File: src/rtl/ama_riscv_inst_encoder.sv
// RV32 instruction encoder feeding a DEPTH-entry FIFO toward the core's injection port.
// Define AMA_RISCV_ENC_RANGE_CHECK_EN to reject requests whose immediates do not fit their format.
module ama_riscv_inst_encoder #(
  parameter int unsigned DEPTH = 4
) (
  input  logic                     clk,
  input  logic                     rst,
  input  logic                     flush,
  input  logic                     req_valid,
  output logic                     req_ready,
  input  logic [2:0]               req_fmt,
  input  logic [6:0]               req_opc7,
  input  logic [4:0]               req_rd,
  input  logic [4:0]               req_rs1,
  input  logic [4:0]               req_rs2,
  input  logic [2:0]               req_fn3,
  input  logic [6:0]               req_fn7,
  input  logic [31:0]              req_imm,
  output logic                     inst_valid,
  input  logic                     inst_ready,
  output logic [31:0]              inst,
  output logic [$clog2(DEPTH):0]   fifo_cnt,
  output logic                     enc_err
);

  localparam int unsigned PW = $clog2(DEPTH);
  localparam int unsigned CW = PW + 1;

  typedef enum logic [2:0] {
    FMT_R = 3'd0,
    FMT_I = 3'd1,
    FMT_S = 3'd2,
    FMT_B = 3'd3,
    FMT_U = 3'd4,
    FMT_J = 3'd5
  } fmt_e;

  logic [31:0]   mem_q [DEPTH];
  logic [PW-1:0] wr_ptr_q, wr_ptr_d;
  logic [PW-1:0] rd_ptr_q, rd_ptr_d;
  logic [CW-1:0] cnt_q, cnt_d;
  logic [31:0]   inst_q, inst_d;
  logic          valid_q, valid_d;
  logic          ready_q, ready_d;
  logic          err_q, err_d;

  logic [31:0]   enc_word;
  logic          fmt_rsvd;
  logic          range_err;
  logic          accept, push, pop;
  logic [31:0]   head_word;

  // Field packing; the immediate arrives unswizzled, as the decoder would produce it
  always_comb begin
    enc_word = '0;
    fmt_rsvd = 1'b0;
    case (req_fmt)
      FMT_R: enc_word = {req_fn7, req_rs2, req_rs1, req_fn3, req_rd, req_opc7};
      FMT_I: enc_word = {req_imm[11:0], req_rs1, req_fn3, req_rd, req_opc7};
      FMT_S: enc_word = {req_imm[11:5], req_rs2, req_rs1, req_fn3, req_imm[4:0], req_opc7};
      FMT_B: enc_word = {req_imm[12], req_imm[10:5], req_rs2, req_rs1, req_fn3,
                         req_imm[4:1], req_imm[11], req_opc7};
      FMT_U: enc_word = {req_imm[31:12], req_rd, req_opc7};
      FMT_J: enc_word = {req_imm[20], req_imm[10:1], req_imm[11], req_imm[19:12],
                         req_rd, req_opc7};
      default: fmt_rsvd = 1'b1;
    endcase
  end

`ifdef AMA_RISCV_ENC_RANGE_CHECK_EN
  // Upper immediate bits must be a pure sign extension of the encodable field
  always_comb begin
    range_err = 1'b0;
    case (req_fmt)
      FMT_I, FMT_S: range_err = !((&req_imm[31:11]) || !(|req_imm[31:11]));
      FMT_B:        range_err = !((&req_imm[31:12]) || !(|req_imm[31:12])) || req_imm[0];
      FMT_J:        range_err = !((&req_imm[31:20]) || !(|req_imm[31:20])) || req_imm[0];
      FMT_U:        range_err = |req_imm[11:0];
      default:      range_err = 1'b0;
    endcase
  end
`else
  assign range_err = 1'b0;
`endif

  assign accept = req_valid & ready_q;
  assign push   = accept & !fmt_rsvd & !range_err;
  assign pop    = valid_q & inst_ready;

  always_comb begin
    wr_ptr_d  = wr_ptr_q;
    rd_ptr_d  = rd_ptr_q;
    cnt_d     = cnt_q;
    inst_d    = inst_q;
    err_d     = err_q | (accept & (fmt_rsvd | range_err));
    head_word = '0;
    if (flush) begin
      wr_ptr_d = '0;
      rd_ptr_d = '0;
      cnt_d    = '0;
    end else begin
      if (push) wr_ptr_d = wr_ptr_q + PW'(1);
      if (pop)  rd_ptr_d = rd_ptr_q + PW'(1);
      if (push && !pop)      cnt_d = cnt_q + CW'(1);
      else if (!push && pop) cnt_d = cnt_q - CW'(1);
      // New head may be the word being written this edge
      head_word = (push && (wr_ptr_q == rd_ptr_d)) ? enc_word : mem_q[rd_ptr_d];
      if (cnt_d != '0) inst_d = head_word;
    end
    valid_d = (cnt_d != '0);
    ready_d = (cnt_d != CW'(DEPTH));
  end

  always_ff @(posedge clk or posedge rst) begin
    if (rst) begin
      for (int i = 0; i < int'(DEPTH); i++) mem_q[i] <= '0;
      wr_ptr_q <= '0;
      rd_ptr_q <= '0;
      cnt_q    <= '0;
      inst_q   <= '0;
      valid_q  <= 1'b0;
      ready_q  <= 1'b1;
      err_q    <= 1'b0;
    end else begin
      if (push && !flush) mem_q[wr_ptr_q] <= enc_word;
      wr_ptr_q <= wr_ptr_d;
      rd_ptr_q <= rd_ptr_d;
      cnt_q    <= cnt_d;
      inst_q   <= inst_d;
      valid_q  <= valid_d;
      ready_q  <= ready_d;
      err_q    <= err_d;
    end
  end

  assign req_ready  = ready_q;
  assign inst_valid = valid_q;
  assign inst       = inst_q;
  assign fifo_cnt   = cnt_q;
  assign enc_err    = err_q;

endmodule

File: config.mk
export PLATFORM = asap7
export DESIGN_NAME = ama_riscv_inst_encoder
export DESIGN_NICKNAME = d
export VERILOG_FILES = /design/src/rtl/ama_riscv_inst_encoder.sv
export SDC_FILE = /design/constraint.sdc
export NUM_CORES = 1
export LEC_CHECK = 0
export BUFFER_PORTS_ARGS = -buffer_cell BUFx2_ASAP7_75t_R
export CAP_MARGIN = 20
export CORE_UTILIZATION = 64
export CORNER = BC
export DETAILED_ROUTE_END_ITERATION = 7
export GPL_TIMING_DRIVEN = 0
export PLACE_DENSITY = 0.87
export SLEW_MARGIN = 20
export SYNTH_ARGS = -nofsm -noshare
export SYNTH_HDL_FRONTEND = slang
export SYNTH_SLANG_ARGS = --single-unit
File: constraint.sdc
# times in ps, capacitances in fF
create_clock -name clk -period 1400 [get_ports clk]
set_clock_uncertainty 20 [all_clocks]
set_input_delay 70 -clock clk [delete_from_list [all_inputs] [get_ports clk]]
set_output_delay 70 -clock clk [all_outputs]
set_load 1 [all_outputs]
Yosys cells after proc, flatten, opt, wreduce, memory -nomap -nowiden --
Cells that the tools add are included. Widths: inputs -> output; s select.
Operators by class: order comparisons 3, add/sub/neg operators 4, bitwise logic cells 8, mux-type cells 18, equal/unequal tests 7, reductions and logical operators 14
Operators by type and width (count):
- $pmux 32 s6 | 1
- $bwmux 128 | 1
- $mux 32 | 4
- $bmux 32 s2 | 1
- $demux 32 s2 | 1
- $mux 3 | 4
- $mux 2 | 5
- $eq 3x2->1 const B | 2
- $eq 3x3->1 const B | 2
- $ge 3x3->1 const B | 2
- $not 2->3 | 2
- $reduce_bool 3->1 | 2
- $reduce_or 6->1 | 1
- $logic_and 1x1->1 | 5
- $add 2x1->2 const B | 2
- $and 1x1->1 | 4
- $add 3x1->3 const B | 1
- $eq 3x1->1 const B | 1
- $logic_not 1->1 | 3
- $logic_not 3->1 | 1
- $lt 3x1->1 const B | 1
- $ne 3x3->1 const B | 1
- $sub 3x1->3 const B | 1
- $eq 2x2->1 | 1
- other kinds (5) | 5
Storage, ports and cells: flip-flop bits (word level) 170, output and inout port bits 38

Longest topological paths before layout --
Gate-level depths: netlist of the first run.
depth after elaboration 10, depth in mapped cells 9, gate-level depth less buffers 6

Worst setup path after synthesis of the first run --
No wires, ideal clock.
path type input-to-reg, start point input port req_fmt[1], end point register mem_q[34] (netlist name), stages 9, buffers on the path 4, library setup time 14.7 ps, arrival 227.5 ps, data required time 1365.3 ps, setup slack 1137.9 ps, cells stage by stage BUFx6f NAND2x2 NAND3x1 BUFx3 OR4x1 BUFx3 BUFx3 NAND2x1 OA21x2
On the way: cells in the longest elaborated chain, start to end 4, elaborated cells on any way between the ends 11, classes of those cells 5 x eq/ne; 2 x mux; 1 x bitwise; 3 x reduce/logical
RTL lines:
- from (decl) | line 11 | input logic [2:0] req_fmt,
- $eq 3x3->1, or another cell as far along | line 57 | case (req_fmt)
- $reduce_or 6->1 (no source line)
- $and 1x1->1 | line 87 | assign push = accept & !fmt_rsvd & !range_err;
- $logic_and 1x1->1 | line 125 | if (push && !flush) mem_q[wr_ptr_q] <= enc_word;
- to (signal, indexed assignment) | line 125
- to (decl) | line 38 | logic [31:0] mem_q [DEPTH];
Several ways; a longest one is shown, not always the timed one. A chain may end at the register's enable or synchronous reset.

Worst setup path in the final report of the first run --
start point register rd_ptr_q[0], end point register inst_q[20] (netlist: inst[20])
On the way: cells in the longest elaborated chain, start to end 8, elaborated cells on any way between the ends 10, classes of those cells 1 x add/sub; 1 x eq/ne; 6 x mux; 1 x bitwise; 1 x reduce/logical
RTL lines:
- from (decl) | line 40 | logic [PW-1:0] rd_ptr_q, rd_ptr_d;
- from (signal assigned) | line 127 | rd_ptr_q <= rd_ptr_d;
- $add 2x1->2 | line 103 | if (pop) rd_ptr_d = rd_ptr_q + PW'(1);
- $mux 2 (*) | line 103
- $mux 2 (*) | line 97 | if (flush) begin
- $not 2->3 (not written as such) | line 107 | head_word = (push && (wr_ptr_q == rd_ptr_d)) ? enc_word : mem_q[rd_ptr_d];
- $bmux 32 s2 | line 107
- $mux 32 (not written as such) (2 in series) | line 107
- $mux 32 (*) | line 107
- to (signal assigned) | line 129 | inst_q <= inst_d;
- to (decl) | line 42 | logic [31:0] inst_q, inst_d;
Every way passes the cells marked *; elsewhere a longest branch is shown, timed or not. The select of a mux whose other input is x is not followed.

==> results.md, run 1 <==
* Gpl congestion at roughly 0.59
* Total Neg Setup Slack at 0 ps
* Routed via count at roughly 10000
* Mapped Cells at a little over 900
* Setup violators final at 0
* Post-synth top area cell: DFFASRHQNx1
* Residual DRC at 0
* Power Density at 5160 nW/um^2
* M3 wire len at roughly 1600 um
* Synth warnings at 1
* Final setup margin at around 1100 ps
* Seq pwr share at between 30% and 40%
* Total Routing Usage GR at 14.0%
* R2r worst-path depth at 8
* Core ar. at roughly 220 sq um
* Most common cell after layout, fill and taps aside: OA21x2
* Post-CTS setup buffer count at 0
* Drt total wl at approximately 3200 um
* CP Capture Type: register
* Post-synthesis cell type count at 34
* Syn-to-layout area delta at 18.8%
* Clk sink count at 170
* Final Critical Period at 267 ps
* TritonCTS clock tree: done
* Max Root-Sink Buffers at 2
* IO buf count at 107
* WS Path Type: register to register
* Most frequent cells in the layout: OA21x2, DFFASRHQNx1, TIEHIx1, BUFx2, NAND2x1
* Reg-to-reg slack, setup at approximately 1100 ps
* Number of diodes at 0
* CP required at about 1400 ps
* Clock Power Share at a little under a fifth
* Largest net degree at the start of global routing at 51
* Family with the most delay on the worst path: buffers and inverters
* # rows at 54
* Pre-CTS WS at 1101 ps
* Max incr delay on CP at roughly 45 ps
* Final Cycle Share at approximately a fifth
* Filler cell count at a little over 1000
* Post-synth ARST share at between 90% and 100%
* VDD IR max at between 1500 and 2000 uV
* Net Sw Frac at about 34%
* Worst R2R Start: rd_ptr_q[0]
* Post-synthesis sequential area ratio at a little under half
* Cell-internal power at 566 uW
* First-pass GRT wire length at ~5000 um
* Logic pwr share at between 40 and 50%
* Final hold violation count at 0
* Nets at between 1000 and 1500
* Top FF cell, synth: DFFASRHQNx1
* Mapped Avg Cell Area at 0.154 sq um
* Max_slew headroom at 61.5%
* Critical path arrival at ~300 ps
* Die width at between 15 and 20 um
* Synth top area share at a little under half
* Clk pin slew, worst setup/hold paths at ~16 ps
* Status: completed
* I/O Pins at 110
* Synth Register Bits at 170
* WL per Instance at between 2 and 2.5 um
* H-tree depth at 4
* M2 wire length at 1030 um
* Net Sw Power at about 300 uW
* Worst reg2reg endpoint: inst[20]
* Fraction of layout cells with a size suffix above 1 at a little over two fifths
* Multi-input logic area at between 60 and 70 sq um
* Count of pins over their slew limit at 0
* Max-cap violations at 0
* Buf/Inv on CP at 3
* Worst-path cell chain: INVx1 > AND3x1 > NOR2x1 > BUFx2 > BUFx2 > AOI211x1 > OR3x1 > AO22x2
* Initial core utilization at approximately two thirds
* Hpwl dp at 2290 um
* Highest Signal Layer: M6
* Area contributors post-synth: DFFASRHQNx1, OA21x2, AOI211x1
* Worst-path fanout max at 10
* WL M4 at 529 um
* DR vias/cell at between 7 and 8
* RSZ-0062 raised after global routing: no
* Antenna-violating nets left at 0
* Reg area at ~64 sq um
* TritonCTS Buffers at 17
* GRT overflow at 0
* Chip height at 16.8 um
* Lkg Pwr at 83.2 nW
* CP Launch Type: register
* Hold Crit Class: input port to async pin
* CP dominant cell by count: BUFx2
* Drt pass-1 iters at 4
* Root Buffer: BUFx4
* Die area at 283 sq um
* Critical-path top delay cell: DFFASRHQNx1
* F_max at approximately 3700 MHz
* Initial DRC count at between 150 and 200
* Worst-margin pin slew at roughly 120 ps
* Vias in the first global route at about 9400
* Synth Cell Area at around 140 sq um
* Worst skew pair latency at around 69 ps
[final cells by class]
class	count	share of cell area, %
tap	108	1.88
timing repair buffer	111	5.29
clock inverter	15	2.16
clock buffer	17	2.02
tie	170	4.45
sequential	170	38.6
inverter	49	1.33
multi-input combinational	615	40.4
buffer	80	3.86
[flip-flops by register name (all words and copies together), names as in the netlist]
register    flops
enc_err         1
fifo_cnt        3
inst           32
inst_valid      1
mem_q         128
rd_ptr_q        2
req_ready       1
wr_ptr_q        2
[cells by family after synthesis]
family                 share of synthesized area (%)
other                                         0.0311
buffers and inverters                           6.13
flip-flops                                      45.8
AO/OA/AOI/OAI                                   32.8
AND/OR/NAND/NOR                                 14.2
XOR/XNOR                                        1.04
[how the worst max path moves through the flow]
stage | from | to | depth (start not counted)
6_report | rd_ptr_q[0] | inst[20] | 8
2_1_floorplan | rst | req_ready | 1
4_1_cts | rd_ptr_q[0] | inst[20] | 8
3_3_place_gp | rst | req_ready | 2
3_5_place_dp | req_fmt[2] | inst[14] | 8
5_1_grt | rd_ptr_q[0] | inst[19] | 8
[metal layers]
metal | vias up | global-route usage (%)
M1 | 3658 | -
M3 | 941 | 28.4
M5 | 6 | 2.71
M4 | 88 | 4.00
M2 | 5759 | 33.5
M6 | 0 | 0
M7 | - | 0
[synthesized netlist by cell type, drive strengths merged (3+ instances only)]
cell type / count
NAND2: 120
BUF: 80
OA211: 39
AND2: 30
AND3: 6
AO22: 56
XOR2: 3
INV: 49
XNOR2: 6
OA21: 184
OR4: 5
AOI21: 4
AND4: 3
AOI211: 64
OR3: 34
DFFASRHQN: 170
NOR2: 19
AO21: 37
[timing repair]
item                                    CTS  global route
hold endpoints to repair                  2             0
resized for setup                         0             0
hold buffers                              1             0
endpoints found under the setup margin    0             0
[through the flow]
step / cell area [sq um] / power, mW / hold slack (ps) / util (%) / instances
floorplan: 148 / 0.637 / 26.9 / - / 1084
global placement: 159 / 0.697 / 27.7 / 73.7 / 1299
detailed placement: 160 / 0.698 / 27.7 / 74.2 / 1302
CTS: 167 / 0.859 / 7.68 / 77.5 / 1335
global route: 167 / 0.884 / 3.38 / 77.5 / 1335
finish: 167 / 0.862 / 0.217 / 77.5 / 1335
[power by group through the flow]
stage	Combinational [mW]	Clock, mW	Sequential [mW]
after floorplan	0.302	0	0.336
after global placement	0.355	0	0.342
after detailed placement	0.360	0	0.338
after CTS	0.362	0.163	0.334
after global routing	0.377	0.169	0.338
final	0.364	0.164	0.334
(Power assumes the default switching activity.)
==> inputs of run 2 (changes only) <==
--- a/config.mk
+++ b/config.mk
@@ -7,11 +7,11 @@
 export LEC_CHECK = 0
 export BUFFER_PORTS_ARGS = -buffer_cell BUFx2_ASAP7_75t_R
 export CAP_MARGIN = 20
-export CORE_UTILIZATION = 64
+export CORE_UTILIZATION = 54
 export CORNER = BC
 export DETAILED_ROUTE_END_ITERATION = 7
 export GPL_TIMING_DRIVEN = 0
-export PLACE_DENSITY = 0.87
+export PLACE_DENSITY = 0.78
 export SLEW_MARGIN = 20
 export SYNTH_ARGS = -nofsm -noshare
 export SYNTH_HDL_FRONTEND = slang
==> constraint.sdc (replaced) <==
# times in ps, capacitances in fF
create_clock -name clk -period 210 [get_ports clk]
set_clock_uncertainty 20 [all_clocks]
set_input_delay 10.5 -clock clk [delete_from_list [all_inputs] [get_ports clk]]
set_output_delay 10.5 -clock clk [all_outputs]
set_load 1 [all_outputs]
==> run 2 against run 1 <==
  * The run now ends with setup timing unresolved
  * Largest power group unchanged
  * Non-clock buffer count grew 225
  * Maximum frequency grew 11%
  * Global-route usage is essentially flat
  * Worst hold slack is essentially flat
==> results.md, run 2 (same netlist as run 1, synthesis figures left out) <==
* Filler cell count at 1086 (+7.4%)
* Worst-path cell chain: INVx3 > NAND3x2 > OR4x1 > OA21x2 > NAND2x2 > BUFx6f > AO22x2
* F_max at 4160 MHz (+11%)
* Chip height at 18.1 um (+7.8%)
* Max-cap violations at 0 (unchanged)
* Root Buffer: BUFx4
* Final setup margin at -30.7 ps (-1164 ps)
* Worst skew pair latency at 65 ps (-4 ps)
* IO buf count at 107 (unchanged)
* Hpwl dp at 2350 um (+2.6%)
* Hold Crit Class: input port to register
* Max incr delay on CP at 46 ps (about the same)
* CP Launch Type: register
* Status: finished with violations
* Routed via count at 11688 (+12%)
* GRT overflow at 0 (unchanged)
* Failing checks: setup timing
* Lkg Pwr at 117 nW (+41%)
* Total Routing Usage GR at 13.9% (-0.035 points)
* First-pass GRT wire length at 5740 um (+15%)
* WHS at 0.192 ps (-0.0252 ps)
* I/O Pins at 110 (unchanged)
* Family with the most delay on the worst path: simple AND/OR/NAND/NOR gates
* Gpl congestion at 0.578 (-2.2%)
* Most common cell after layout, fill and taps aside: BUFx2
* Critical path arrival at 269 ps (-28 ps)
* Reg-to-reg slack, setup at -31 ps (-1164 ps)
* Syn-to-layout area delta at 38.1%
* Final hold violation count at 0 (unchanged)
* Power Density at 32100 nW/um^2 (+520%)
* Setup violators final at 144 (+144)
* Drt total wl at 3810 um (+18%)
* Final Cycle Share at 115% (+96 points)
* Most frequent cells in the layout: BUFx2, OA21x2, DFFASRHQNx1, TIEHIx1, NAND2x2
* Max_slew headroom at 60.2% (-1.3 points)
* # rows at 59 (+9.3%)
* Core ar. at 256 sq um (+19%)
* RSZ-0062 raised after global routing: yes
* Hold Crit Start: req_rd[1]
* H-tree depth at 4 (unchanged)
* Drt pass-1 iters at 4 (unchanged)
* Nets at 1511 (+17%)
* Fraction of layout cells with a size suffix above 1 at 57.6% (+15 points)
* Worst R2R Start: req_ready
* WL per Instance at 2.43 um (+0.12%)
* CP Capture Type: register
* Residual DRC at 0 (unchanged)
* Worst hold path stage count at 6
* DR vias/cell at 7.45 (-4.9%)
* Worst-margin pin slew at 127 ps (+4.17 ps)
* Vias in the first global route at 10698 (+14%)
* Die width at 18.1 um (+7.8%)
* Placed cell areas at 161 sq um (+0.89%)
* WS Path Type: register to register
* CP required at 239 ps (-1192 ps)
* Critical-path top delay cell: DFFASRHQNx1
* Initial DRC count at 221 (+23%)
* Initial core utilization at 54.9% (-10 points)
* Number of diodes at 0 (unchanged)
* Worst-path fanout max at 8 (-2)
* Count of pins over their slew limit at 0 (unchanged)
* Worst Hold Endpoint: mem_q[40]
* TritonCTS clock tree: done
* Worst reg2reg endpoint: inst[1]
* Total chip power at 6.24 mW (+620%)
* VDD IR max at 12900 uV (+620%)
* Clk pin slew, worst setup/hold paths at 18 ps (+2 ps)
* Final Critical Period at 241 ps (-26.2 ps)
* Largest net degree at the start of global routing at 57 (+12%)
* Max Root-Sink Buffers at 2 (unchanged)
* Most flop-heavy register: mem_q
* Post-route cell area at 194 sq um (+16%)
* TritonCTS Buffers at 17 (unchanged)
* Die area at 329 sq um (+16%)
* R2r worst-path depth at 7 (-1)
* Max FFs per register at 128 (unchanged)
* Antenna-violating nets left at 0 (unchanged)
* Total Neg Setup Slack at -2320 ps (-2320 ps)
* Buf/Inv on CP at 2 (-1)
* Clk sink count at 170 (unchanged)
-- run 2: cell count changes in the layout (fill, tap and decap cells not counted), moves of 6 or more --
cell	change
BUFx12f	+17
BUFx2	+128
BUFx3	+30
BUFx4f	+6
BUFx6f	+44
NAND2x1	-77
NAND2x2	+77
-- run 2: what timing repair did --
| action | CTS | global route |
|---|---|---|
| pin swaps | 43 | 6 |
| setup endpoints to repair | 144 | 164 |
| resized for setup | 141 | 90 |
| endpoints found under the hold margin | 274 | 1 |
| setup buffers | 28 | 12 |
| gates cloned | 13 | 4 |
| hold buffers | 172 | 2 |
-- run 2: stage by stage --
stage / std cells / worst slack (ps) / util [%]
after detailed placement: 1312 / -32.2 / 63.0
after global placement: 1309 / -36.2 / 62.6
final: 1569 / -30.7 / 75.8
after CTS: 1556 / -22.7 / 73.6
after floorplan: 1084 / -9.92 / -
after global routing: 1569 / -31.8 / 75.8
-- run 2: power by group --
group          internal, mW  total, mW  switching (mW)
combinational          1.65       2.82            1.17
sequential             1.91       2.31           0.406
clock                 0.599       1.10           0.502
total                  4.16       6.24            2.08
-- run 2: cell type report --
cell class                      count  area [sq um]  area share (%)
Multi-Input combinational cell    615          72.4            37.3
Sequential cell                   170          64.4            33.2
Timing Repair Buffer              339          28.8            14.8
Buffer                             77          9.99            5.14
Tie cell                          170          7.44            3.83
Clock buffer                       21          4.24            2.18
Tap cell                          118          3.44            1.77
Inverter                           49          2.30            1.19
Clock inverter                     10          1.14           0.585
-- run 2: metal layers --
layer / routed length (um) / GRT usage [%] / part of all wire (%) / vias up
M7: 0 / 0 / 0 / -
M6: 0 / 0 / 0 / 0
M5: 99 / 2.92 / 2.6 / 0
M4: 543 / 3.94 / 14 / 92
M3: 1920 / 29.0 / 50 / 1040
M2: 1250 / 32.5 / 33 / 6451
M1: - / - / - / 4105
-- run 2: worst min-delay path, cell delays in order --
cell and delay (ps):
BUFx2 10, BUFx2 12, BUFx2 12, AO22x1 17, BUFx2 18, OA21x2 18
-- run 2: worst max path at each step --
stage / from / end / slack, ps / cells after the start
floorplan: wr_ptr_q[1] / inst[10] / -10 / 7
global placement: rst / req_ready / -36 / 2
detailed placement: req_fmt[2] / inst[20] / -32 / 8
CTS: req_ready / inst[27] / -23 / 7
global route: rd_ptr_q[0] / inst[7] / -32 / 8
finish: req_ready / inst[1] / -31 / 7
==> inputs of run 3 (changes only) <==
--- a/config.mk
+++ b/config.mk
@@ -9,9 +9,10 @@
 export CAP_MARGIN = 20
 export CORE_UTILIZATION = 54
 export CORNER = BC
+export CTS_BUF_LIST = BUFx16f_ASAP7_75t_R
 export DETAILED_ROUTE_END_ITERATION = 7
 export GPL_TIMING_DRIVEN = 0
-export PLACE_DENSITY = 0.78
+export PLACE_DENSITY = 0.76
 export SLEW_MARGIN = 20
 export SYNTH_ARGS = -nofsm -noshare
 export SYNTH_HDL_FRONTEND = slang
==> run 3 against run 2 <==
  * Sequential cell count did not move
  * Die area did not move
  * The run still ends with setup timing unresolved
  * Critical path type unchanged
  * Maximum frequency barely moved
  * Sequential power barely moved
  * Via count fell by 2.1%
  * Sequential share of layout area fell by 0.36 points
==> results.md, run 3 (same netlist as run 1, synthesis figures left out) <==
* IO buf count at 107 (unchanged)
* Number of diodes at 0 (unchanged)
* Worst setup startpoint: req_ready
* Critical path arrival at 251 ps (-18 ps)
* Die area at 329 sq um (unchanged)
* H-tree depth at 4 (unchanged)
* Fin cells at 1528 (-2.6%)
* Most flop-heavy register: mem_q
* DR vias/cell at 7.49 (+0.55%)
* Family with the most delay on the worst path: simple AND/OR/NAND/NOR gates
* Drt total wl at 3850 um (+1.0%)
* Syn-to-layout area delta at 39.6%
* Post-route cell area at 196 sq um (+1.1%)
* # rows at 59 (unchanged)
* Final setup margin at -30.6 ps (+0.0283 ps)
* Total chip power at 6.60 mW (+5.8%)
* Initial DRC count at 223 (+0.90%)
* Most common cell after layout, fill and taps aside: BUFx2
* First-pass GRT wire length at 5510 um (-3.9%)
* Vias in the first global route at 10120 (-5.4%)
* CP Capture Type: register
* Largest net degree at the start of global routing at 56 (-1.8%)
* Final Critical Period at 241 ps (-0.0283 ps)
* Final Cycle Share at 115% (about the same)
* Clk sink count at 170 (unchanged)
* Max Root-Sink Buffers at 2 (unchanged)
* Placed cell areas at 161 sq um (about the same)
* Fraction of layout cells with a size suffix above 1 at 58.0% (+0.40 points)
* VDD IR max at 15600 uV (+22%)
* Most frequent cells in the layout: BUFx2, OA21x2, DFFASRHQNx1, TIEHIx1, NAND2x2
* RSZ-0062 raised after global routing: yes
* Routed via count at 11445 (-2.1%)
* I/O Pins at 110 (unchanged)
* Worst-path fanout max at 6 (-2)
* Share of the core filled with cells at 76.6% (+0.84 points)
* Antenna-violating nets left at 0 (unchanged)
* Final hold violation count at 0 (unchanged)
* Nets at 1469 (-2.8%)
* F_max at 4160 MHz (about the same)
* CP required at 220 ps (-18 ps)
* WL per Instance at 2.52 um (+3.7%)
* Hold Crit Class: input port to register
* Die width at 18.1 um (unchanged)
* Failing checks: setup timing
* Worst-margin pin slew at 187 ps (+59.2 ps)
* Gpl congestion at 0.575 (-0.64%)
* Lkg Pwr at 124 nW (+5.5%)
* Max-cap violations at 0 (unchanged)
* Chip height at 18.1 um (unchanged)
* Max_slew headroom at 41.7% (-19 points)
* Power Density at 33600 nW/um^2 (+4.6%)
* Hpwl dp at 2320 um (-1.2%)
* Status: finished with violations
* Setup violators final at 148 (+2.8%)
* Residual DRC at 0 (unchanged)
* Total Neg Setup Slack at -2467 ps (-147 ps)
* Buf/Inv on CP at 3 (+1)
* Worst-path cell chain: INVx3 > NAND3x2 > OR4x1 > OA21x2 > NAND2x2 > BUFx6f > BUFx6f > AO22x2
* Initial core utilization at 54.9% (unchanged)
* WS Path Type: register to register
* TritonCTS clock tree: done
* Worst skew pair latency at 50 ps (-15 ps)
* Critical-path top delay cell: DFFASRHQNx1
* Root Buffer: BUFx16f
* Max incr delay on CP at 45 ps (about the same)
* Count of pins over their slew limit at 0 (unchanged)
* Max FFs per register at 128 (unchanged)
* Drt pass-1 iters at 4 (unchanged)
* Worst R2R Start: req_ready
* Total Routing Usage GR at 13.5% (-0.43 points)
* CP Launch Type: register
* CP dominant cell by count: BUFx6f
* Core ar. at 256 sq um (unchanged)
* TritonCTS Buffers at 17 (unchanged)
* Hold Crit Start: req_rs2[0]
* Clk pin slew, worst setup/hold paths at 16 ps (about the same)
* GRT overflow at 0 (unchanged)
* Dpl cells at 1312 (unchanged)
## run 3: changes by cell type in the layout (fill, tap and decap cells not counted), sizes merged
| cell | before | now |
|---|---|---|
| BUF | 437 | 391 |
| INV | 58 | 61 |
| CKINVDC | 1 | 3 |
## run 3: path summary, 6_finish.rpt
path / depth (start not counted) / endpoint / slack, ps
setup / recovery: 8 / inst[31] / -31
hold / removal: 4 / mem_q[52] / 1
setup reg to reg: 8 / inst[31] / -31
hold reg to reg: 2 / inst[2] / 28
max in group asynchronous: 7 / mem_q[110] / 75
min in group asynchronous: 7 / inst[0] / 5
## run 3: per-layer routing
layer	wire length [um]	part of all wire, %	track usage, %	vias to the layer above
M5	85	2.2	2.43	4
M2	1230	32	32.1	6303
M7	0	0	0	-
M4	566	15	4.40	95
M3	1960	51	27.5	1020
M1	-	-	-	4023
M6	6	0.16	0	0
## run 3: per-stage QoR
stage	worst slack [ps]	hold slack, ps
finish	-30.6	1.45
global route	-32.6	0.358
CTS	-22.0	0.731
detailed placement	-29.7	8.62
global placement	-34.6	8.30
floorplan	-9.92	5.73
## run 3: layout make-up
type | instances | area (sq um)
Sequential cell | 170 | 64.4
Clock buffer | 17 | 5.45
Tap cell | 118 | 3.44
Timing Repair Buffer | 299 | 27.2
Tie cell | 170 | 7.44
Multi-Input combinational cell | 615 | 73.9
Inverter | 49 | 2.27
Clock inverter | 15 | 2.00
Buffer | 75 | 10.3
Fill cell | 1105 | 60.0
## run 3: tightest hold or removal path, delay by kind of cell
family	cells	cell delay, ps
AO/OA/AOI/OAI	3	63
buffers and inverters	1	10
## run 3: where the power goes
group,switching [mW],internal [mW],total [mW],leakage (nW)
Clock,0.585,0.785,1.37,6.58
Combinational,1.18,1.70,2.88,96.2
Sequential,0.431,1.91,2.34,20.8
## run 3: repair_timing
item | CTS | global route
setup buffers | 27 | 32
endpoints found under the setup margin | 144 | 159
pin swaps | 43 | 28
hold buffers | 112 | 0
resized for setup | 97 | 191
hold endpoints to repair | 202 | 0
cloned | 9 | 11
